[src/rtl/id_ex_stage.sv]
// id_ex_stage: ID->EX pipeline register of the rv32imc core.
// Captures a decoded instruction, forwards its source operands from EX/MEM
// and MEM/WB, stalls decode on a load-use hazard, keeps held operands fresh
// while EX back-pressures, and counts load-use stall cycles.
//
// Handshakes: a transfer happens on a rising edge where valid and ready are
// both high. Decode side: id_valid/id_ready; a transfer is suppressed by
// flush. EX side: ex_valid/ex_ready; ex_valid never depends on ex_ready, and
// while ex_valid is high and ex_ready is low the held instruction (and its
// sideband) stays in place, only its operand values may be refreshed.
module id_ex_stage #(
  parameter int XLEN  = 32,
  parameter int CNT_W = 16
) (
  input  logic             clk,
  input  logic             rst_n,
  input  logic             flush,
  input  logic             id_valid,
  output logic             id_ready,
  input  logic [XLEN-1:0]  id_pc,
  input  logic [4:0]       id_rs1_addr,
  input  logic [4:0]       id_rs2_addr,
  input  logic             id_use_rs1,
  input  logic             id_use_rs2,
  input  logic [XLEN-1:0]  id_rs1_data,
  input  logic [XLEN-1:0]  id_rs2_data,
  input  logic [XLEN-1:0]  id_imm,
  input  logic             id_a_sel_pc,
  input  logic             id_b_sel_imm,
  input  logic [2:0]       id_alu_op,
  input  logic [4:0]       id_rd_addr,
  input  logic             id_rd_we,
  input  logic             exm_rd_we,
  input  logic [4:0]       exm_rd_addr,
  input  logic             exm_rd_rdy,
  input  logic [XLEN-1:0]  exm_rd_data,
  input  logic             wb_rd_we,
  input  logic [4:0]       wb_rd_addr,
  input  logic [XLEN-1:0]  wb_rd_data,
  output logic             ex_valid,
  input  logic             ex_ready,
  output logic [XLEN-1:0]  ex_a,
  output logic [XLEN-1:0]  ex_b,
  output logic [2:0]       ex_alu_op,
  output logic [XLEN-1:0]  ex_store_data,
  output logic [XLEN-1:0]  ex_pc,
  output logic [4:0]       ex_rd_addr,
  output logic             ex_rd_we,
  output logic [CNT_W-1:0] stall_cnt
);

  // Held instruction state
  logic             r_ex_valid;
  logic [XLEN-1:0]  r_pc;
  logic [XLEN-1:0]  r_imm;
  logic [4:0]       r_rs1_addr;
  logic [4:0]       r_rs2_addr;
  logic [XLEN-1:0]  r_rs1f;
  logic [XLEN-1:0]  r_rs2f;
  logic             r_a_sel_pc;
  logic             r_b_sel_imm;
  logic [2:0]       r_alu_op;
  logic [4:0]       r_rd_addr;
  logic             r_rd_we;
  logic [CNT_W-1:0] r_stall_cnt;

  // Decode-side forwarding and hazard detection
  logic            w_rs1_exm_hit;
  logic            w_rs2_exm_hit;
  logic            w_rs1_wb_hit;
  logic            w_rs2_wb_hit;
  logic [XLEN-1:0] w_rs1f;
  logic [XLEN-1:0] w_rs2f;
  logic            w_hazard;
  logic            w_id_ready;
  logic            w_transfer;

  // Held-operand refresh
  logic            w_h1_exm_hit;
  logic            w_h2_exm_hit;
  logic            w_h1_wb_hit;
  logic            w_h2_wb_hit;
  logic [XLEN-1:0] w_rs1_refresh;
  logic [XLEN-1:0] w_rs2_refresh;
  logic            w_hold;
  logic            w_cnt_max;

  // Address matches against the older in-flight writers; x0 never matches
  always_comb begin
    w_rs1_exm_hit = exm_rd_we && (exm_rd_addr == id_rs1_addr) && (id_rs1_addr != 5'd0);
    w_rs2_exm_hit = exm_rd_we && (exm_rd_addr == id_rs2_addr) && (id_rs2_addr != 5'd0);
    w_rs1_wb_hit  = wb_rd_we  && (wb_rd_addr  == id_rs1_addr) && (id_rs1_addr != 5'd0);
    w_rs2_wb_hit  = wb_rd_we  && (wb_rd_addr  == id_rs2_addr) && (id_rs2_addr != 5'd0);
  end

  // Forwarded rs1 for the incoming instruction: EX/MEM (if ready) > MEM/WB > regfile
  always_comb begin
    w_rs1f = id_rs1_data;
    if (id_rs1_addr == 5'd0) begin
      w_rs1f = '0;
    end else if (w_rs1_exm_hit && exm_rd_rdy) begin
      w_rs1f = exm_rd_data;
    end else if (w_rs1_wb_hit) begin
      w_rs1f = wb_rd_data;
    end
  end

  // Forwarded rs2 for the incoming instruction, same priority as rs1
  always_comb begin
    w_rs2f = id_rs2_data;
    if (id_rs2_addr == 5'd0) begin
      w_rs2f = '0;
    end else if (w_rs2_exm_hit && exm_rd_rdy) begin
      w_rs2f = exm_rd_data;
    end else if (w_rs2_wb_hit) begin
      w_rs2f = wb_rd_data;
    end
  end

  // Load-use hazard: a used source hits an EX/MEM result that is not yet available
  always_comb begin
    w_hazard   = id_valid &&
                 ((id_use_rs1 && w_rs1_exm_hit && !exm_rd_rdy) ||
                  (id_use_rs2 && w_rs2_exm_hit && !exm_rd_rdy));
    w_id_ready = !w_hazard && (!r_ex_valid || ex_ready);
    w_transfer = id_valid && w_id_ready && !flush;
    w_hold     = r_ex_valid && !ex_ready;
    w_cnt_max  = &r_stall_cnt;
  end

  // Refresh sources for the held operands; only bypass paths, never the regfile
  always_comb begin
    w_h1_exm_hit = exm_rd_we && exm_rd_rdy && (exm_rd_addr == r_rs1_addr) && (r_rs1_addr != 5'd0);
    w_h2_exm_hit = exm_rd_we && exm_rd_rdy && (exm_rd_addr == r_rs2_addr) && (r_rs2_addr != 5'd0);
    w_h1_wb_hit  = wb_rd_we && (wb_rd_addr == r_rs1_addr) && (r_rs1_addr != 5'd0);
    w_h2_wb_hit  = wb_rd_we && (wb_rd_addr == r_rs2_addr) && (r_rs2_addr != 5'd0);
    w_rs1_refresh = r_rs1f;
    if (w_h1_exm_hit) begin
      w_rs1_refresh = exm_rd_data;
    end else if (w_h1_wb_hit) begin
      w_rs1_refresh = wb_rd_data;
    end
    w_rs2_refresh = r_rs2f;
    if (w_h2_exm_hit) begin
      w_rs2_refresh = exm_rd_data;
    end else if (w_h2_wb_hit) begin
      w_rs2_refresh = wb_rd_data;
    end
  end

  // Valid bit: flush beats transfer, transfer beats hold, consume clears
  always_ff @(posedge clk or negedge rst_n) begin
    if (!rst_n) begin
      r_ex_valid <= 1'b0;
    end else if (flush) begin
      r_ex_valid <= 1'b0;
    end else if (w_transfer) begin
      r_ex_valid <= 1'b1;
    end else if (r_ex_valid && ex_ready) begin
      r_ex_valid <= 1'b0;
    end
  end

  // Payload: latch on transfer, refresh operands while held; flush leaves it untouched
  always_ff @(posedge clk or negedge rst_n) begin
    if (!rst_n) begin
      r_pc        <= '0;
      r_imm       <= '0;
      r_rs1_addr  <= '0;
      r_rs2_addr  <= '0;
      r_rs1f      <= '0;
      r_rs2f      <= '0;
      r_a_sel_pc  <= 1'b0;
      r_b_sel_imm <= 1'b0;
      r_alu_op    <= '0;
      r_rd_addr   <= '0;
      r_rd_we     <= 1'b0;
    end else if (flush) begin
      r_pc <= r_pc;
    end else if (w_transfer) begin
      r_pc        <= id_pc;
      r_imm       <= id_imm;
      r_rs1_addr  <= id_rs1_addr;
      r_rs2_addr  <= id_rs2_addr;
      r_rs1f      <= w_rs1f;
      r_rs2f      <= w_rs2f;
      r_a_sel_pc  <= id_a_sel_pc;
      r_b_sel_imm <= id_b_sel_imm;
      r_alu_op    <= id_alu_op;
      r_rd_addr   <= id_rd_addr;
      r_rd_we     <= id_rd_we;
    end else if (w_hold) begin
      r_rs1f <= w_rs1_refresh;
      r_rs2f <= w_rs2_refresh;
    end
  end

  // Saturating count of load-use stall cycles; only reset clears it
  always_ff @(posedge clk or negedge rst_n) begin
    if (!rst_n) begin
      r_stall_cnt <= '0;
    end else if (w_hazard && !w_cnt_max) begin
      r_stall_cnt <= r_stall_cnt + CNT_W'(1);
    end
  end

  // Operand muxes act on held state so EX sees refreshed values immediately
  always_comb begin
    id_ready      = w_id_ready;
    ex_valid      = r_ex_valid;
    ex_a          = r_a_sel_pc  ? r_pc  : r_rs1f;
    ex_b          = r_b_sel_imm ? r_imm : r_rs2f;
    ex_store_data = r_rs2f;
    ex_alu_op     = r_alu_op;
    ex_pc         = r_pc;
    ex_rd_addr    = r_rd_addr;
    ex_rd_we      = r_rd_we;
    stall_cnt     = r_stall_cnt;
  end

endmodule

[config.mk]
export PLATFORM = ihp-sg13g2
export DESIGN_NAME = id_ex_stage
export DESIGN_NICKNAME = d
export VERILOG_FILES = /design/src/rtl/id_ex_stage.sv
export SDC_FILE = /design/constraint.sdc
export NUM_CORES = 1
export LEC_CHECK = 0
export BUFFER_PORTS_ARGS = -buffer_cell sg13g2_buf_2
export CORE_UTILIZATION = 48
export DETAILED_ROUTE_END_ITERATION = 10
export GPL_ROUTABILITY_DRIVEN = 0
export GPL_TIMING_DRIVEN = 1
export PLACE_DENSITY = 0.79
export SETUP_SLACK_MARGIN = 0.1
export SLEW_MARGIN = 20
export SYNTH_ARGS = -nofsm -noshare
export SYNTH_HDL_FRONTEND = slang
export SYNTH_SLANG_ARGS = --single-unit
[constraint.sdc]
create_clock -name clk -period 1.75 [get_ports clk]
set_clock_uncertainty 0.2 [all_clocks]
set_input_delay 0.0875 -clock clk [delete_from_list [all_inputs] [get_ports clk]]
set_output_delay 0.0875 -clock clk [all_outputs]
set_load 0.005 [all_outputs]
==> flow_summary.html, run 1 <==
<table>
<tr><th>Metric</th><th>Value</th></tr>
<tr><th colspan="2">Detailed routing</th></tr>
<tr><td>Top Layer Used</td><td>Metal5</td></tr>
<tr><td>DRT Wirelength</td><td>77.3 mm</td></tr>
<tr><td>Routed Metal3 length</td><td>between 30 and 40 mm</td></tr>
<tr><td>Amount of wire on Metal4 after detailed routing</td><td>9.99 mm</td></tr>
<tr><td>Metal2 Wirelength</td><td>about 36 mm</td></tr>
<tr><td>DRC</td><td>0</td></tr>
<tr><td>Pre-Repair DR Iteration Count</td><td>5</td></tr>
<tr><td>Number of DRC violations after detailed-routing iteration 0</td><td>between 1500 and 2000</td></tr>
<tr><td>Via count</td><td>14100</td></tr>
<tr><td>Routed length per placed instance</td><td>approximately 37 µm</td></tr>
<tr><td>Via-to-Cell Ratio</td><td>around 6.8</td></tr>
<tr><td>Post-DRT Antenna Nets</td><td>0</td></tr>
<tr><th colspan="2">CTS</th></tr>
<tr><td>CTS Buf Count</td><td>between 40 and 50</td></tr>
<tr><td>Cell at the root of the clock tree</td><td>buf_8</td></tr>
<tr><td>Clock-pin slew of the registers on the worst-case setup and hold paths</td><td>0.03 ns</td></tr>
<tr><td>Maximum level of the CTS H-tree</td><td>5</td></tr>
<tr><td>TritonCTS clock tree</td><td>built</td></tr>
<tr><td>Number of buffers between clock root and the deepest sink</td><td>3</td></tr>
<tr><td>Clk sink count</td><td>roughly 170</td></tr>
<tr><td>Source-to-sink clock delay at the later pin of the worst-skew pair</td><td>between 0.3 and 0.4 ns</td></tr>
<tr><th colspan="2">Timing</th></tr>
<tr><td>Unrepaired setup endpoints after global routing</td><td>yes</td></tr>
<tr><td>Clock period minus worst slack</td><td>around 1.7 ns</td></tr>
<tr><td>Peak Freq</td><td>between 500 and 600 MHz</td></tr>
<tr><td>Final-report max-slew violation count</td><td>0</td></tr>
<tr><td>Measured slew at the worst slew-check pin</td><td>about 0.28 ns</td></tr>
<tr><td>Normalized max-slew margin</td><td>about nine tenths</td></tr>
<tr><td>Final-layout setup total negative slack</td><td>0 ns</td></tr>
<tr><td>Endpoints failing hold</td><td>0</td></tr>
<tr><td>Final setup violating endpoints</td><td>0</td></tr>
<tr><td>Pins over their fanout limit</td><td>1</td></tr>
<tr><td>Period Utilization, post-route</td><td>around 100%</td></tr>
<tr><th colspan="2">Final layout</th></tr>
<tr><td>Diode count</td><td>0</td></tr>
<tr><td>Post-route core utilization</td><td>between 80% and 90%</td></tr>
<tr><td>Fillers</td><td>~1300</td></tr>
<tr><td>Total number of nets in the final design</td><td>2318</td></tr>
<tr><td>Most common cell after layout, fill and taps aside</td><td>buf_2</td></tr>
<tr><td>Proportion of layout cells with a drive suffix above 1</td><td>a little under a third</td></tr>
<tr><td>Area taken by flip-flops and latches</td><td>between 8000 and 9000 µm²</td></tr>
<tr><td>Highest-count cells in the layout ignoring fill and taps</td><td>443 x buf_2, 239 x dlygate4sd3_1, 156 x dfrbpq_1, 143 x nand2_1</td></tr>
<tr><td>P&amp;R area growth vs syn</td><td>63.2%</td></tr>
<tr><td>Multi-input gate area</td><td>10100 µm²</td></tr>
<tr><th colspan="2">Logic synthesis</th></tr>
<tr><td>Post-Synthesis Mean Instance Area</td><td>roughly 16 µm²</td></tr>
<tr><td>Register bit total from synthesis</td><td>between 150 and 200</td></tr>
<tr><td>Synth Cell Area</td><td>a little under 20000 µm²</td></tr>
<tr><td>Syn Inst Count</td><td>around 1200</td></tr>
<tr><td>Number of distinct library cells after synthesis</td><td>29</td></tr>
<tr><td>Portion of the post-synthesis area used by sequential elements</td><td>a little over two fifths</td></tr>
<tr><td>Synth warn</td><td>1</td></tr>
<tr><td>Synth Net Count</td><td>around 1500</td></tr>
<tr><th colspan="2">Flow run</th></tr>
<tr><td>MaxCap Viol Count</td><td>0</td></tr>
<tr><th colspan="2">Global route</th></tr>
<tr><td>Global-route wire length before repair</td><td>approximately 110 mm</td></tr>
<tr><td>Antenna violations before repair</td><td>0</td></tr>
<tr><td>Total global routing track utilization</td><td>roughly 17%</td></tr>
<tr><td>Via count of the first global-routing pass</td><td>13500</td></tr>
<tr><td>GRT Residual Overflow</td><td>0</td></tr>
<tr><td>Pin count of the biggest net entering global routing</td><td>17</td></tr>
<tr><th colspan="2">Pwr</th></tr>
<tr><td>Largest voltage drop on the vdd net</td><td>between 0.008 and 0.009 V</td></tr>
<tr><td>Overall power</td><td>roughly 13 mW</td></tr>
<tr><td>Static Leakage</td><td>862 nW</td></tr>
<tr><td>Cell Pwr Density</td><td>roughly 410 nW/µm²</td></tr>
<tr><th colspan="2">Setup path</th></tr>
<tr><td>Crit path capture type</td><td>flip-flop</td></tr>
<tr><td>Required time of the critical path</td><td>1.75 ns</td></tr>
<tr><td>Arrival time of the worst setup path</td><td>~1.8 ns</td></tr>
<tr><td>CP Max Fanout</td><td>8</td></tr>
<tr><td>Setup crit start kind</td><td>input pin</td></tr>
<tr><td>Type of the worst setup path</td><td>input pin to flip-flop</td></tr>
<tr><th colspan="2">Die</th></tr>
<tr><td>Starting Density</td><td>approximately half</td></tr>
<tr><td>Die footprint</td><td>~56000 µm²</td></tr>
<tr><td>Count of boundary I/O pins</td><td>about 390</td></tr>
<tr><td>Vertical die dimension</td><td>between 200 and 250 µm</td></tr>
<tr><td>Area of the core region</td><td>between 30000 and 40000 µm²</td></tr>
<tr><td>Die width</td><td>236 µm</td></tr>
<tr><td>Rows</td><td>52</td></tr>
<tr><td>Tap cell count</td><td>0</td></tr>
<tr><th colspan="2">Run status</th></tr>
<tr><td>Violations in the final reports</td><td>fanout limit</td></tr>
<tr><td>Status</td><td>finished, violations left</td></tr>
<tr><th colspan="2">Hold path</th></tr>
<tr><td>Class of the tightest hold or removal check</td><td>input pin to flip-flop</td></tr>
<tr><th colspan="2">Placement</th></tr>
<tr><td>Estimated wirelength of the detail-placed design</td><td>48.2 mm</td></tr>
<tr><td>I/O Buffers</td><td>slightly below 400</td></tr>
</table>
registers in the layout, indices dropped and copies added (netlist names):
signal,flops
ex_pc,32
ex_store_data,32
r_imm,32
r_rs1f,32
stall_cnt,16
ex_rd_addr,5
r_rs1_addr,5
r_rs2_addr,5
ex_alu_op,3
ex_rd_we,1
ex_valid,1
r_a_sel_pc,1
r_b_sel_imm,1
report_power, final:
part | total (mW) | switching (mW) | internal (mW)
Combinational | 2.89 | 1.34 | 1.55
Clock | 4.09 | 1.37 | 2.72
Sequential | 6.02 | 0.257 | 5.76
Total | 13.0 | 2.96 | 10.0
Yosys cell counts, drive strengths merged:
master / n / area [µm²]
xnor2: 14 / 203
mux2: 130 / 2360
nor4: 12 / 152
nor3: 2 / 18.1
or2: 22 / 200
nand2b: 5 / 45.4
o21ai: 131 / 1190
nand2: 151 / 1100
a21o: 62 / 787
a22oi: 1 / 10.8
xor2: 33 / 479
and4: 3 / 43.5
nand3b: 50 / 635
nor2: 47 / 348
inv: 81 / 441
buf: 113 / 1040
dfrbpq: 166 / 8130
and2: 11 / 99.8
and3: 3 / 38.1
nor2b: 4 / 36.3
a21oi: 88 / 798
nand3: 22 / 200
nand4: 8 / 87.1
a221oi: 70 / 1020
final cells by class:
class	count	share of cell area, %
multi-input cells	869	31.8
clock buffers	49	4.74
flip-flops and latches	166	25.7
repair buffers	918	36.3
inverters	81	1.40
clock inverters	6	0.103
worst paths after layout:
kind                                                start                   endpoint  slack [ns]  depth (start not counted)
worst max-delay path                       id_rs1_addr[0]     r_rs1f[23]$_DFFE_PN0P_       0.008                         12
worst min-delay path                           id_use_rs2  stall_cnt[13]$_DFFE_PN0P_        0.06                          6
worst max register to register  r_rs1_addr[3]$_DFFE_PN0P_     r_rs1f[23]$_DFFE_PN0P_        0.05                          9
worst min register to register       r_imm[2]$_DFFE_PN0P_       r_imm[2]$_DFFE_PN0P_        0.12                          1
max in group asynchronous                           rst_n       r_imm[2]$_DFFE_PN0P_        0.62                          4
min in group asynchronous                           rst_n      ex_pc[28]$_DFFE_PN0P_        0.34                          3
cell families (layout without fill, tap and decap cells):
family / after synthesis / in the layout / synth area share (%)
buffers and inverters: 194 / 1054 / 7.61
xor gates and xnor gates: 47 / 47 / 3.51
muxes: 130 / 130 / 12.1
and+or+nand+nor: 340 / 340 / 15.4
AOI/OAI and AO/OA: 352 / 352 / 19.5
DFF: 166 / 166 / 41.8
routing by layer:
metal	track usage [%]	vias up
Metal1	-	6167
Metal2	41.4	6680
Metal3	24.6	1269
Metal4	3.44	25
Metal5	0.132	-
metrics by stage:
step / setup WS, ns / instances / hold slack (ns) / instance area, µm²
finish: 0.00774 / 2089 / 0.0623 / 31700
global route: -0.0333 / 2089 / 0.0505 / 31700
CTS: 0.0898 / 2039 / 0.00744 / 30000
detailed placement: -0.110 / 1719 / 0.0232 / 24100
global placement: -0.0121 / 1718 / 0.0135 / 24100
floorplan: 0.113 / 1229 / -0.0598 / 19500
critical path, cell delays in order:
cell and delay (ns):
buf_2 0.09, nor4_2 0.19, buf_1 0.13, buf_2 0.10, a221oi_1 0.10, nand2_2 0.09, buf_8 0.10, buf_4 0.12
nand2_1 0.06, a21o_1 0.10, dlygate4sd3_1 0.38, a221oi_1 0.20
repair_timing:
item | CTS | global route
hold buffers | 257 | 0
pin swaps | 4 | 70
endpoints found under the setup margin | 59 | 95
hold endpoints to repair | 153 | 0
gates resized for setup | 14 | 215
setup buffers | 8 | 65
Note: power is estimated with default switching activity, not from simulation.
==> inputs of run 2 (changes only) <==
--- a/config.mk
+++ b/config.mk
@@ -5,12 +5,13 @@
 export SDC_FILE = /design/constraint.sdc
 export NUM_CORES = 1
 export LEC_CHECK = 0
+export ABC_AREA = 1
 export BUFFER_PORTS_ARGS = -buffer_cell sg13g2_buf_2
-export CORE_UTILIZATION = 48
+export CORE_UTILIZATION = 49
 export DETAILED_ROUTE_END_ITERATION = 10
 export GPL_ROUTABILITY_DRIVEN = 0
 export GPL_TIMING_DRIVEN = 1
-export PLACE_DENSITY = 0.79
+export PLACE_DENSITY = 0.8
 export SETUP_SLACK_MARGIN = 0.1
 export SLEW_MARGIN = 20
 export SYNTH_ARGS = -nofsm -noshare
==> run 2 against run 1 <==
Against the previous run: register-to-register slack worse by 0.03 ns; non-clock buffer count fell by 49; via count up 7.6%; the flow still finishes with violations (fanout limit); worst setup slack better by 0.011 ns; sequential cell count unchanged; critical path type is now flip-flop to flip-flop; wire length shrank 0.33%; core utilization down 2.3 points; sequential power grew 1%; synthesized cell count grew 28%.
==> flow_summary.html, run 2 <==
<table>
<tr><th>Metric</th><th>Value</th></tr>
<tr><th colspan="2">Die</th></tr>
<tr><td>Starting Density</td><td>49.9% (+0.54 points)</td></tr>
<tr><td>Area of the core region</td><td>40700 µm² (+3.1%)</td></tr>
<tr><td>Die width</td><td>238 µm (+0.91%)</td></tr>
<tr><td>Count of boundary I/O pins</td><td>388 (unchanged)</td></tr>
<tr><td>Rows</td><td>53 (+1.9%)</td></tr>
<tr><td>Vertical die dimension</td><td>238 µm (+0.91%)</td></tr>
<tr><td>Die footprint</td><td>56900 µm² (+1.8%)</td></tr>
<tr><td>Tap cell count</td><td>0 (unchanged)</td></tr>
<tr><th colspan="2">Timing</th></tr>
<tr><td>Final setup violating endpoints</td><td>0 (unchanged)</td></tr>
<tr><td>Final-report max-slew violation count</td><td>0 (unchanged)</td></tr>
<tr><td>Hold Worst Slack</td><td>0.0469 ns (-0.0155 ns)</td></tr>
<tr><td>Unrepaired setup endpoints after global routing</td><td>yes</td></tr>
<tr><td>Peak Freq</td><td>578 MHz (+0.65%)</td></tr>
<tr><td>Post-route worst setup slack</td><td>0.0189 ns (+0.0112 ns)</td></tr>
<tr><td>Period Utilization, post-route</td><td>98.9% (-0.64 points)</td></tr>
<tr><td>Pins over their fanout limit</td><td>1 (unchanged)</td></tr>
<tr><td>Measured slew at the worst slew-check pin</td><td>0.324 ns (+0.0441 ns)</td></tr>
<tr><td>Normalized max-slew margin</td><td>87.1% (-1.8 points)</td></tr>
<tr><td>Endpoints failing hold</td><td>0 (unchanged)</td></tr>
<tr><td>Clock period minus worst slack</td><td>1.73 ns (-0.0112 ns)</td></tr>
<tr><th colspan="2">Detailed routing</th></tr>
<tr><td>Pre-Repair DR Iteration Count</td><td>7 (+2)</td></tr>
<tr><td>Routed length per placed instance</td><td>32.2 µm (-13%)</td></tr>
<tr><td>Number of DRC violations after detailed-routing iteration 0</td><td>1759 (+8.5%)</td></tr>
<tr><td>DRT Wirelength</td><td>77.1 mm (-0.33%)</td></tr>
<tr><td>Post-DRT Antenna Nets</td><td>0 (unchanged)</td></tr>
<tr><td>Via count</td><td>15200 (+7.6%)</td></tr>
<tr><td>DRC</td><td>0 (unchanged)</td></tr>
<tr><td>Via-to-Cell Ratio</td><td>6.37 (-5.9%)</td></tr>
<tr><th colspan="2">Final layout</th></tr>
<tr><td>Summed area of non-filler cells in the final layout</td><td>31800 µm² (+0.17%)</td></tr>
<tr><td>Proportion of layout cells with a drive suffix above 1</td><td>27.8% (-3.5 points)</td></tr>
<tr><td>Diode count</td><td>0 (unchanged)</td></tr>
<tr><td>Multi-input gate area</td><td>10700 µm² (+5.9%)</td></tr>
<tr><td>Area taken by flip-flops and latches</td><td>8150 µm² (about the same)</td></tr>
<tr><td>Fillers</td><td>1526 (+14%)</td></tr>
<tr><td>P&amp;R area growth vs syn</td><td>56.7%</td></tr>
<tr><td>Most common cell after layout, fill and taps aside</td><td>nand2_1</td></tr>
<tr><td>Total number of nets in the final design</td><td>2619 (+13%)</td></tr>
<tr><td>Filler-free cell count of the finished design</td><td>2390 (+14%)</td></tr>
<tr><td>Highest-count cells in the layout ignoring fill and taps</td><td>463 x nand2_1, 423 x buf_2, 220 x dlygate4sd3_1, 173 x o21ai_1, 157 x inv_1</td></tr>
<tr><th colspan="2">Logic synthesis</th></tr>
<tr><td>Predominant post-synthesis flop cell</td><td>dfrbpq_1</td></tr>
<tr><td>Cell type with the largest total area after synthesis</td><td>dfrbpq_1</td></tr>
<tr><td>Leading cell type by number of instances after synthesis</td><td>nand2_1</td></tr>
<tr><td>Number of distinct library cells after synthesis</td><td>26 (-10%)</td></tr>
<tr><td>Portion of the post-synthesis area used by sequential elements</td><td>40.1% (-1.7 points)</td></tr>
<tr><td>Synth Net Count</td><td>1809 (+24%)</td></tr>
<tr><td>Synth Cell Area</td><td>20300 µm² (+4.3%)</td></tr>
<tr><td>Synth warn</td><td>1 (unchanged)</td></tr>
<tr><td>Most numerous cell types in the synthesized netlist</td><td>490 x nand2_1, 173 x o21ai_1, 166 x dfrbpq_1</td></tr>
<tr><td>Syn Inst Count</td><td>1576 (+28%)</td></tr>
<tr><td>Cells taking the most area after synthesis</td><td>dfrbpq_1 40%, nand2_1 18%, mux2_1 8.0%</td></tr>
<tr><td>Post-Synthesis Mean Instance Area</td><td>12.9 µm² (-19%)</td></tr>
<tr><td>Register bit total from synthesis</td><td>166 (unchanged)</td></tr>
<tr><td>Yosys top cell area share</td><td>40.1% (-1.7 points)</td></tr>
<tr><th colspan="2">Flow run</th></tr>
<tr><td>MaxCap Viol Count</td><td>0 (unchanged)</td></tr>
<tr><th colspan="2">Pwr</th></tr>
<tr><td>Cell-internal power</td><td>9.99 mW (-0.42%)</td></tr>
<tr><td>Clock Power Share</td><td>31.6% (about the same)</td></tr>
<tr><td>Flop pwr share</td><td>46.5% (+0.2 points)</td></tr>
<tr><td>Static Leakage</td><td>911 nW (+5.8%)</td></tr>
<tr><td>Cell Pwr Density</td><td>411 nW/µm² (+0.50%)</td></tr>
<tr><td>Combinational group share of total power</td><td>22.0% (-0.2 points)</td></tr>
<tr><td>Psw</td><td>3.09 mW (+4.4%)</td></tr>
<tr><td>Largest voltage drop on the vdd net</td><td>0.0263 V (+210%)</td></tr>
<tr><td>Overall power</td><td>13.1 mW (+0.67%)</td></tr>
<tr><td>Switching share of power</td><td>23.6% (+0.83 points)</td></tr>
<tr><th colspan="2">CTS</th></tr>
<tr><td>Clock-pin slew of the registers on the worst-case setup and hold paths</td><td>0.03 ns (about the same)</td></tr>
<tr><td>Cell at the root of the clock tree</td><td>buf_8</td></tr>
<tr><td>Number of buffers between clock root and the deepest sink</td><td>3 (unchanged)</td></tr>
<tr><td>Maximum level of the CTS H-tree</td><td>5 (unchanged)</td></tr>
<tr><td>Clk sink count</td><td>166 (unchanged)</td></tr>
<tr><td>TritonCTS clock tree</td><td>built</td></tr>
<tr><td>Source-to-sink clock delay at the later pin of the worst-skew pair</td><td>0.37 ns (about the same)</td></tr>
<tr><td>CTS Buf Count</td><td>49 (unchanged)</td></tr>
<tr><th colspan="2">Setup path</th></tr>
<tr><td>Critical Path Slowest Stage Cell</td><td>dfrbpq_2</td></tr>
<tr><td>Type of the worst setup path</td><td>flip-flop to flip-flop</td></tr>
<tr><td>Depth of the critical timing path with buffers and inverters included</td><td>13 (+1)</td></tr>
<tr><td>Worst path cell trace</td><td>buf_1 -&gt; buf_1 -&gt; xnor2_1 -&gt; nand3_1 -&gt; nor3_2 -&gt; nand4_1 -&gt; nand2_2 -&gt; nand2_2 -&gt; buf_8 -&gt; buf_16 -&gt; nand3_1 -&gt; nand2_1 -&gt; nor2b_1</td></tr>
<tr><td>Cell class contributing the biggest share of worst-path delay</td><td>simple AND/OR/NAND/NOR gates</td></tr>
<tr><td>Crit path capture type</td><td>flip-flop</td></tr>
<tr><td>Arrival time of the worst setup path</td><td>1.78 ns (+0.03 ns)</td></tr>
<tr><td>CP Max Fanout</td><td>8 (unchanged)</td></tr>
<tr><td>Worst R2R Path Depth</td><td>13 (+4)</td></tr>
<tr><td>Critical path buffers and inverters</td><td>4 (-2)</td></tr>
<tr><td>Slowest cell delay on critical path</td><td>0.20 ns (-0.18 ns)</td></tr>
<tr><td>Required time of the critical path</td><td>1.80 ns (+0.05 ns)</td></tr>
<tr><td>Setup crit start kind</td><td>flip-flop</td></tr>
<tr><th colspan="2">Global route</th></tr>
<tr><td>GRT Residual Overflow</td><td>0 (unchanged)</td></tr>
<tr><td>Global-route wire length before repair</td><td>109 mm (+2.3%)</td></tr>
<tr><td>Total global routing track utilization</td><td>16.9% (-0.042 points)</td></tr>
<tr><td>Via count of the first global-routing pass</td><td>14000 (+3.7%)</td></tr>
<tr><td>Antenna violations before repair</td><td>0 (unchanged)</td></tr>
<tr><td>Pin count of the biggest net entering global routing</td><td>17 (unchanged)</td></tr>
<tr><th colspan="2">Hold path</th></tr>
<tr><td>Number of cells on the worst hold path</td><td>7 (+1)</td></tr>
<tr><td>Class of the tightest hold or removal check</td><td>input pin to flip-flop</td></tr>
<tr><th colspan="2">Placement</th></tr>
<tr><td>Estimated wirelength of the detail-placed design</td><td>49.5 mm (+2.7%)</td></tr>
<tr><td>Cell Count Post-Placement</td><td>2074 (+21%)</td></tr>
<tr><td>Post-Place Cell Area</td><td>25400 µm² (+5.5%)</td></tr>
<tr><td>Pre-CTS setup slack</td><td>-0.0496 ns (+0.0606 ns)</td></tr>
<tr><td>I/O Buffers</td><td>387 (unchanged)</td></tr>
<tr><th colspan="2">Run status</th></tr>
<tr><td>Status</td><td>finished, violations left</td></tr>
<tr><td>Violations in the final reports</td><td>fanout limit</td></tr>
</table>
## run 2: cell types whose count changed after synthesis, moves of 25 or more
cell	previous run	this run
nand3b_1	50	1
inv_1	81	154
a221oi_1	70	1
nand2_1	151	490
a21o_1	62	0
mux2_1	130	89
o21ai_1	131	173
nand3_1	22	106
xor2_1	33	8
nor2b_1	4	57
## run 2: final cells by class
cell class                 instances  area share [%]
multi-input combinational       1145            33.6
sequential                       166            25.6
clock inverter                     6           0.103
clock buffer                      49            4.73
inverter                         155            2.68
timing repair buffer             869            33.3
## run 2: power groups by stage
stage / logic [mW] / clock network, mW / registers, mW
floorplan: 1.06 / 0 / 5.99
global placement: 2.21 / 0 / 6.05
detailed placement: 2.26 / 0 / 6.07
CTS: 2.60 / 4.05 / 6.04
global route: 3.07 / 4.30 / 6.12
finish: 2.87 / 4.13 / 6.08
## run 2: metal layers
| layer | track usage (%) | up-vias | wire, µm |
|---|---|---|---|
| Metal5 | 0.0242 | - | 277 |
| Metal4 | 4.13 | 62 | 10900 |
| Metal3 | 22.2 | 1337 | 28700 |
| Metal2 | 44.0 | 6977 | 37200 |
| Metal1 | - | 6843 | - |
## run 2: worst register-to-register path: cells and delay by family (launching register included)
| family | cells | stage delay (ns) |
|---|---|---|
| xor gates and xnor gates | 1 | 0.10 |
| buffers and inverters | 4 | 0.38 |
| DFF | 1 | 0.20 |
| and+or+nand+nor | 8 | 0.74 |
## run 2: timing repair
action | in CTS | in global routing
resized for setup | 25 | 137
endpoints found under the hold margin | 175 | 0
setup endpoints to repair | 63 | 93
pin swaps | 4 | 51
hold buffers | 220 | 0
setup buffers | 2 | 39
## run 2: metrics by stage
step                TNS [ns]  utilization [%]
floorplan             -0.712                -
global placement     -0.0599             62.5
detailed placement    -0.402             62.5
CTS                        0             75.3
global route           -2.26             78.2
finish                     0             78.2
## run 2: worst paths after layout
path	slack, ns	from	to
min	0.05	id_valid	stall_cnt[14]$_DFFE_PN0P_
min reg2reg	0.10	stall_cnt[3]$_DFFE_PN0P_	stall_cnt[3]$_DFFE_PN0P_
min in group asynchronous	0.13	rst_n	stall_cnt[7]$_DFFE_PN0P_
max	0.02	r_rs1_addr[1]$_DFFE_PN0P_	r_rs1f[3]$_DFFE_PN0P_
max reg2reg	0.02	r_rs1_addr[1]$_DFFE_PN0P_	r_rs1f[3]$_DFFE_PN0P_
max in group asynchronous	0.56	rst_n	r_imm[11]$_DFFE_PN0P_
## run 2: logic make-up after synthesis
kind of cell              count (synthesis)  share of synthesized area (%)
buffers and inverters                   265                           8.47
and+or+nand+nor                         766                           29.8
DFF                                     166                           40.1
AOI/OAI and AO/OA                       266                           12.0
xor gates and xnor gates                 24                           1.72
muxes                                    89                           7.96
==> inputs of run 3 (changes only) <==
--- a/config.mk
+++ b/config.mk
@@ -12,7 +12,7 @@
 export GPL_ROUTABILITY_DRIVEN = 0
 export GPL_TIMING_DRIVEN = 1
 export PLACE_DENSITY = 0.8
-export SETUP_SLACK_MARGIN = 0.1
+export SETUP_SLACK_MARGIN = 0.5
 export SLEW_MARGIN = 20
 export SYNTH_ARGS = -nofsm -noshare
 export SYNTH_HDL_FRONTEND = slang
==> run 3 against run 2 <==
Against the previous run: the flow finishes with violations (hold timing, fanout limit, setup timing); clock-buffer cell count up 1; sequential cell count unchanged; first-iteration DRC count grew 30%; critical endpoint is now stall_cnt[11]$_DFFE_PN0P_; largest power group unchanged.
==> flow_summary.html, run 3 (synthesis gave the netlist of run 2 again) <==
<table>
<tr><th>Metric</th><th>Value</th></tr>
<tr><th colspan="2">Run status</th></tr>
<tr><td>Status</td><td>finished, violations left</td></tr>
<tr><td>Violations in the final reports</td><td>hold timing, fanout limit, setup timing</td></tr>
<tr><th colspan="2">Final layout</th></tr>
<tr><td>P&amp;R area growth vs syn</td><td>77.5%</td></tr>
<tr><td>Diode count</td><td>0 (unchanged)</td></tr>
<tr><td>Total number of nets in the final design</td><td>2678 (+2.3%)</td></tr>
<tr><td>Proportion of layout cells with a drive suffix above 1</td><td>35.8% (+8.0 points)</td></tr>
<tr><td>Most common cell after layout, fill and taps aside</td><td>buf_2</td></tr>
<tr><td>Fillers</td><td>1005 (-34%)</td></tr>
<tr><td>Highest-count cells in the layout ignoring fill and taps</td><td>411 x buf_2, 362 x nand2_1, 215 x dlygate4sd3_1, 173 x o21ai_1, 153 x dfrbpq_1</td></tr>
<tr><td>Filler-free cell count of the finished design</td><td>2450 (+2.5%)</td></tr>
<tr><th colspan="2">Placement</th></tr>
<tr><td>Cell Count Post-Placement</td><td>2062 (-0.58%)</td></tr>
<tr><td>Pre-CTS setup slack</td><td>0.0111 ns (+0.0607 ns)</td></tr>
<tr><td>Estimated wirelength of the detail-placed design</td><td>50.1 mm (+1.3%)</td></tr>
<tr><td>I/O Buffers</td><td>387 (unchanged)</td></tr>
<tr><th colspan="2">Die</th></tr>
<tr><td>Die footprint</td><td>56900 µm² (unchanged)</td></tr>
<tr><td>Tap cell count</td><td>0 (unchanged)</td></tr>
<tr><td>Area of the core region</td><td>40700 µm² (unchanged)</td></tr>
<tr><td>Count of boundary I/O pins</td><td>388 (unchanged)</td></tr>
<tr><td>Die width</td><td>238 µm (unchanged)</td></tr>
<tr><td>Rows</td><td>53 (unchanged)</td></tr>
<tr><td>Vertical die dimension</td><td>238 µm (unchanged)</td></tr>
<tr><td>Starting Density</td><td>49.9% (unchanged)</td></tr>
<tr><th colspan="2">Detailed routing</th></tr>
<tr><td>Via-to-Cell Ratio</td><td>6.93 (+8.8%)</td></tr>
<tr><td>DRC</td><td>0 (unchanged)</td></tr>
<tr><td>Post-DRT Antenna Nets</td><td>0 (unchanged)</td></tr>
<tr><td>Number of DRC violations after detailed-routing iteration 0</td><td>2290 (+30%)</td></tr>
<tr><td>Routed length per placed instance</td><td>38.8 µm (+20%)</td></tr>
<tr><td>Via count</td><td>17000 (+12%)</td></tr>
<tr><td>Pre-Repair DR Iteration Count</td><td>5 (-2)</td></tr>
<tr><td>DRT Wirelength</td><td>95.0 mm (+23%)</td></tr>
<tr><th colspan="2">Setup path</th></tr>
<tr><td>Type of the worst setup path</td><td>flip-flop to flip-flop</td></tr>
<tr><td>Arrival time of the worst setup path</td><td>1.94 ns (+0.16 ns)</td></tr>
<tr><td>R2R Path End</td><td>stall_cnt[11]$_DFFE_PN0P_</td></tr>
<tr><td>Setup crit start kind</td><td>flip-flop</td></tr>
<tr><td>Required time of the critical path</td><td>1.81 ns (about the same)</td></tr>
<tr><td>Slack of the worst reg-to-reg path</td><td>-0.13 ns (-0.15 ns)</td></tr>
<tr><td>Launching point of the worst reg2reg path</td><td>stall_cnt[1]$_DFFE_PN0P_</td></tr>
<tr><td>Crit path capture type</td><td>flip-flop</td></tr>
<tr><td>CP Max Fanout</td><td>8 (unchanged)</td></tr>
<tr><td>Worst R2R Path Depth</td><td>11 (-2)</td></tr>
<tr><th colspan="2">Pwr</th></tr>
<tr><td>Overall power</td><td>14.1 mW (+8.0%)</td></tr>
<tr><td>Cell Pwr Density</td><td>392 nW/µm² (-4.7%)</td></tr>
<tr><td>Largest voltage drop on the vdd net</td><td>0.00830 V (-68%)</td></tr>
<tr><td>Static Leakage</td><td>809 nW (-11%)</td></tr>
<tr><th colspan="2">Flow run</th></tr>
<tr><td>MaxCap Viol Count</td><td>0 (unchanged)</td></tr>
<tr><th colspan="2">CTS</th></tr>
<tr><td>Number of buffers between clock root and the deepest sink</td><td>3 (unchanged)</td></tr>
<tr><td>Maximum level of the CTS H-tree</td><td>5 (unchanged)</td></tr>
<tr><td>Clk sink count</td><td>166 (unchanged)</td></tr>
<tr><td>Cell at the root of the clock tree</td><td>buf_8</td></tr>
<tr><td>CTS Buf Count</td><td>49 (unchanged)</td></tr>
<tr><td>Source-to-sink clock delay at the later pin of the worst-skew pair</td><td>0.38 ns (about the same)</td></tr>
<tr><td>TritonCTS clock tree</td><td>built</td></tr>
<tr><td>Clock-pin slew of the registers on the worst-case setup and hold paths</td><td>0.03 ns (about the same)</td></tr>
<tr><td>Hold buffer count at CTS</td><td>215 (-2.3%)</td></tr>
<tr><th colspan="2">Timing</th></tr>
<tr><td>Final-report max-slew violation count</td><td>0 (unchanged)</td></tr>
<tr><td>Clock period minus worst slack</td><td>1.88 ns (+0.150 ns)</td></tr>
<tr><td>Endpoints failing hold</td><td>1 (+1)</td></tr>
<tr><td>Period Utilization, post-route</td><td>108% (+8.6 points)</td></tr>
<tr><td>Final setup violating endpoints</td><td>25 (+25)</td></tr>
<tr><td>Post-route worst setup slack</td><td>-0.131 ns (-0.150 ns)</td></tr>
<tr><td>Unrepaired setup endpoints after global routing</td><td>yes</td></tr>
<tr><td>Peak Freq</td><td>532 MHz (-8.0%)</td></tr>
<tr><td>Normalized max-slew margin</td><td>88.8% (+1.7 points)</td></tr>
<tr><td>Measured slew at the worst slew-check pin</td><td>0.281 ns (-0.0430 ns)</td></tr>
<tr><td>Hold Worst Slack</td><td>-0.0354 ns (-0.0823 ns)</td></tr>
<tr><td>Pins over their fanout limit</td><td>1 (unchanged)</td></tr>
<tr><td>Final-layout setup total negative slack</td><td>-1.82 ns (-1.82 ns)</td></tr>
<tr><th colspan="2">Global route</th></tr>
<tr><td>Antenna violations before repair</td><td>0 (unchanged)</td></tr>
<tr><td>Via count of the first global-routing pass</td><td>15000 (+7.1%)</td></tr>
<tr><td>GRT Residual Overflow</td><td>0 (unchanged)</td></tr>
<tr><td>Total global routing track utilization</td><td>18.4% (+1.6 points)</td></tr>
<tr><td>Global-route wire length before repair</td><td>119 mm (+9.1%)</td></tr>
<tr><td>Pin count of the biggest net entering global routing</td><td>17 (unchanged)</td></tr>
<tr><th colspan="2">Hold path</th></tr>
<tr><td>Class of the tightest hold or removal check</td><td>input pin to flip-flop</td></tr>
<tr><td>Worst hold path startpoint</td><td>ex_ready</td></tr>
<tr><td>Hold EP</td><td>ex_valid$_DFFE_PN0P_</td></tr>
<tr><td>Number of cells on the worst hold path</td><td>4 (-3)</td></tr>
</table>
[run 3: changes by cell type in the layout (fill, tap and decap cells not counted), sizes merged]
cell,delta
buf,+65
dlygate4sd3,-5
[run 3: layout make-up]
type | instances | area [µm²] | share of cell area (%)
timing repair buffer | 928 | 14200 | 39.4
multi-input combinational | 1145 | 11100 | 30.9
inverter | 155 | 987 | 2.74
sequential | 166 | 8160 | 22.6
clock inverter | 6 | 32.7 | 0.0907
clock buffer | 50 | 1510 | 4.20
[run 3: routing by layer]
metal   routed length [µm]  vias to the layer above  track usage (%)
Metal1                   -                     6949                -
Metal5                 471                        -                0
Metal4               16500                       88             4.92
Metal3               35500                     1983             25.4
Metal2               42500                     7958             46.3
[run 3: worst max-delay path, cell delays in order, from the launching register on]
cell	delay, ns
dfrbpq_2	0.19
nand2_2	0.08
nor3_2	0.12
nand4_1	0.11
buf_2	0.12
nor3_2	0.10
nand3_1	0.14
nor3_2	0.11
nand3_1	0.21
buf_2	0.20
nand3_1	0.10
nand2_2	0.08
[run 3: repair_timing]
item,in CTS,in global routing
endpoints found under the hold margin,165,1
setup endpoints to repair,215,238
gates resized for setup,308,283
cloned,0,0
setup buffers,57,60
pin swaps,97,115
[run 3: where the power goes]
group / total [mW] / switching (mW) / internal [mW]
Clock: 4.23 / 1.50 / 2.73
Sequential: 6.14 / 0.351 / 5.79
Combinational: 3.75 / 1.72 / 2.03
Total: 14.1 / 3.57 / 10.6
[run 3: worst max-delay path by stage]
stage                                         from                   endpoint  slack [ns]  cells after the start
final                     stall_cnt[1]$_DFFE_PN0P_  stall_cnt[11]$_DFFE_PN0P_       -0.13                     11
after global routing      stall_cnt[1]$_DFFE_PN0P_  stall_cnt[11]$_DFFE_PN0P_       -0.23                     11
after CTS                 stall_cnt[1]$_DFFE_PN0P_  stall_cnt[11]$_DFFE_PN0P_        0.05                     12
after detailed placement  stall_cnt[0]$_DFFE_PN0P_   stall_cnt[0]$_DFFE_PN0P_        0.01                     11
after global placement               wb_rd_addr[1]      r_rs1f[2]$_DFFE_PN0P_        0.06                     14
after floorplan           stall_cnt[0]$_DFFE_PN0P_   stall_cnt[4]$_DFFE_PN0P_       -0.07                     13
[run 3: per-stage QoR]
stage	utilization [%]	instance area [µm²]
floorplan	-	21400
global placement	61.7	25100
detailed placement	61.7	25100
CTS	81.1	33000
global route	88.5	36000
finish	88.5	36000
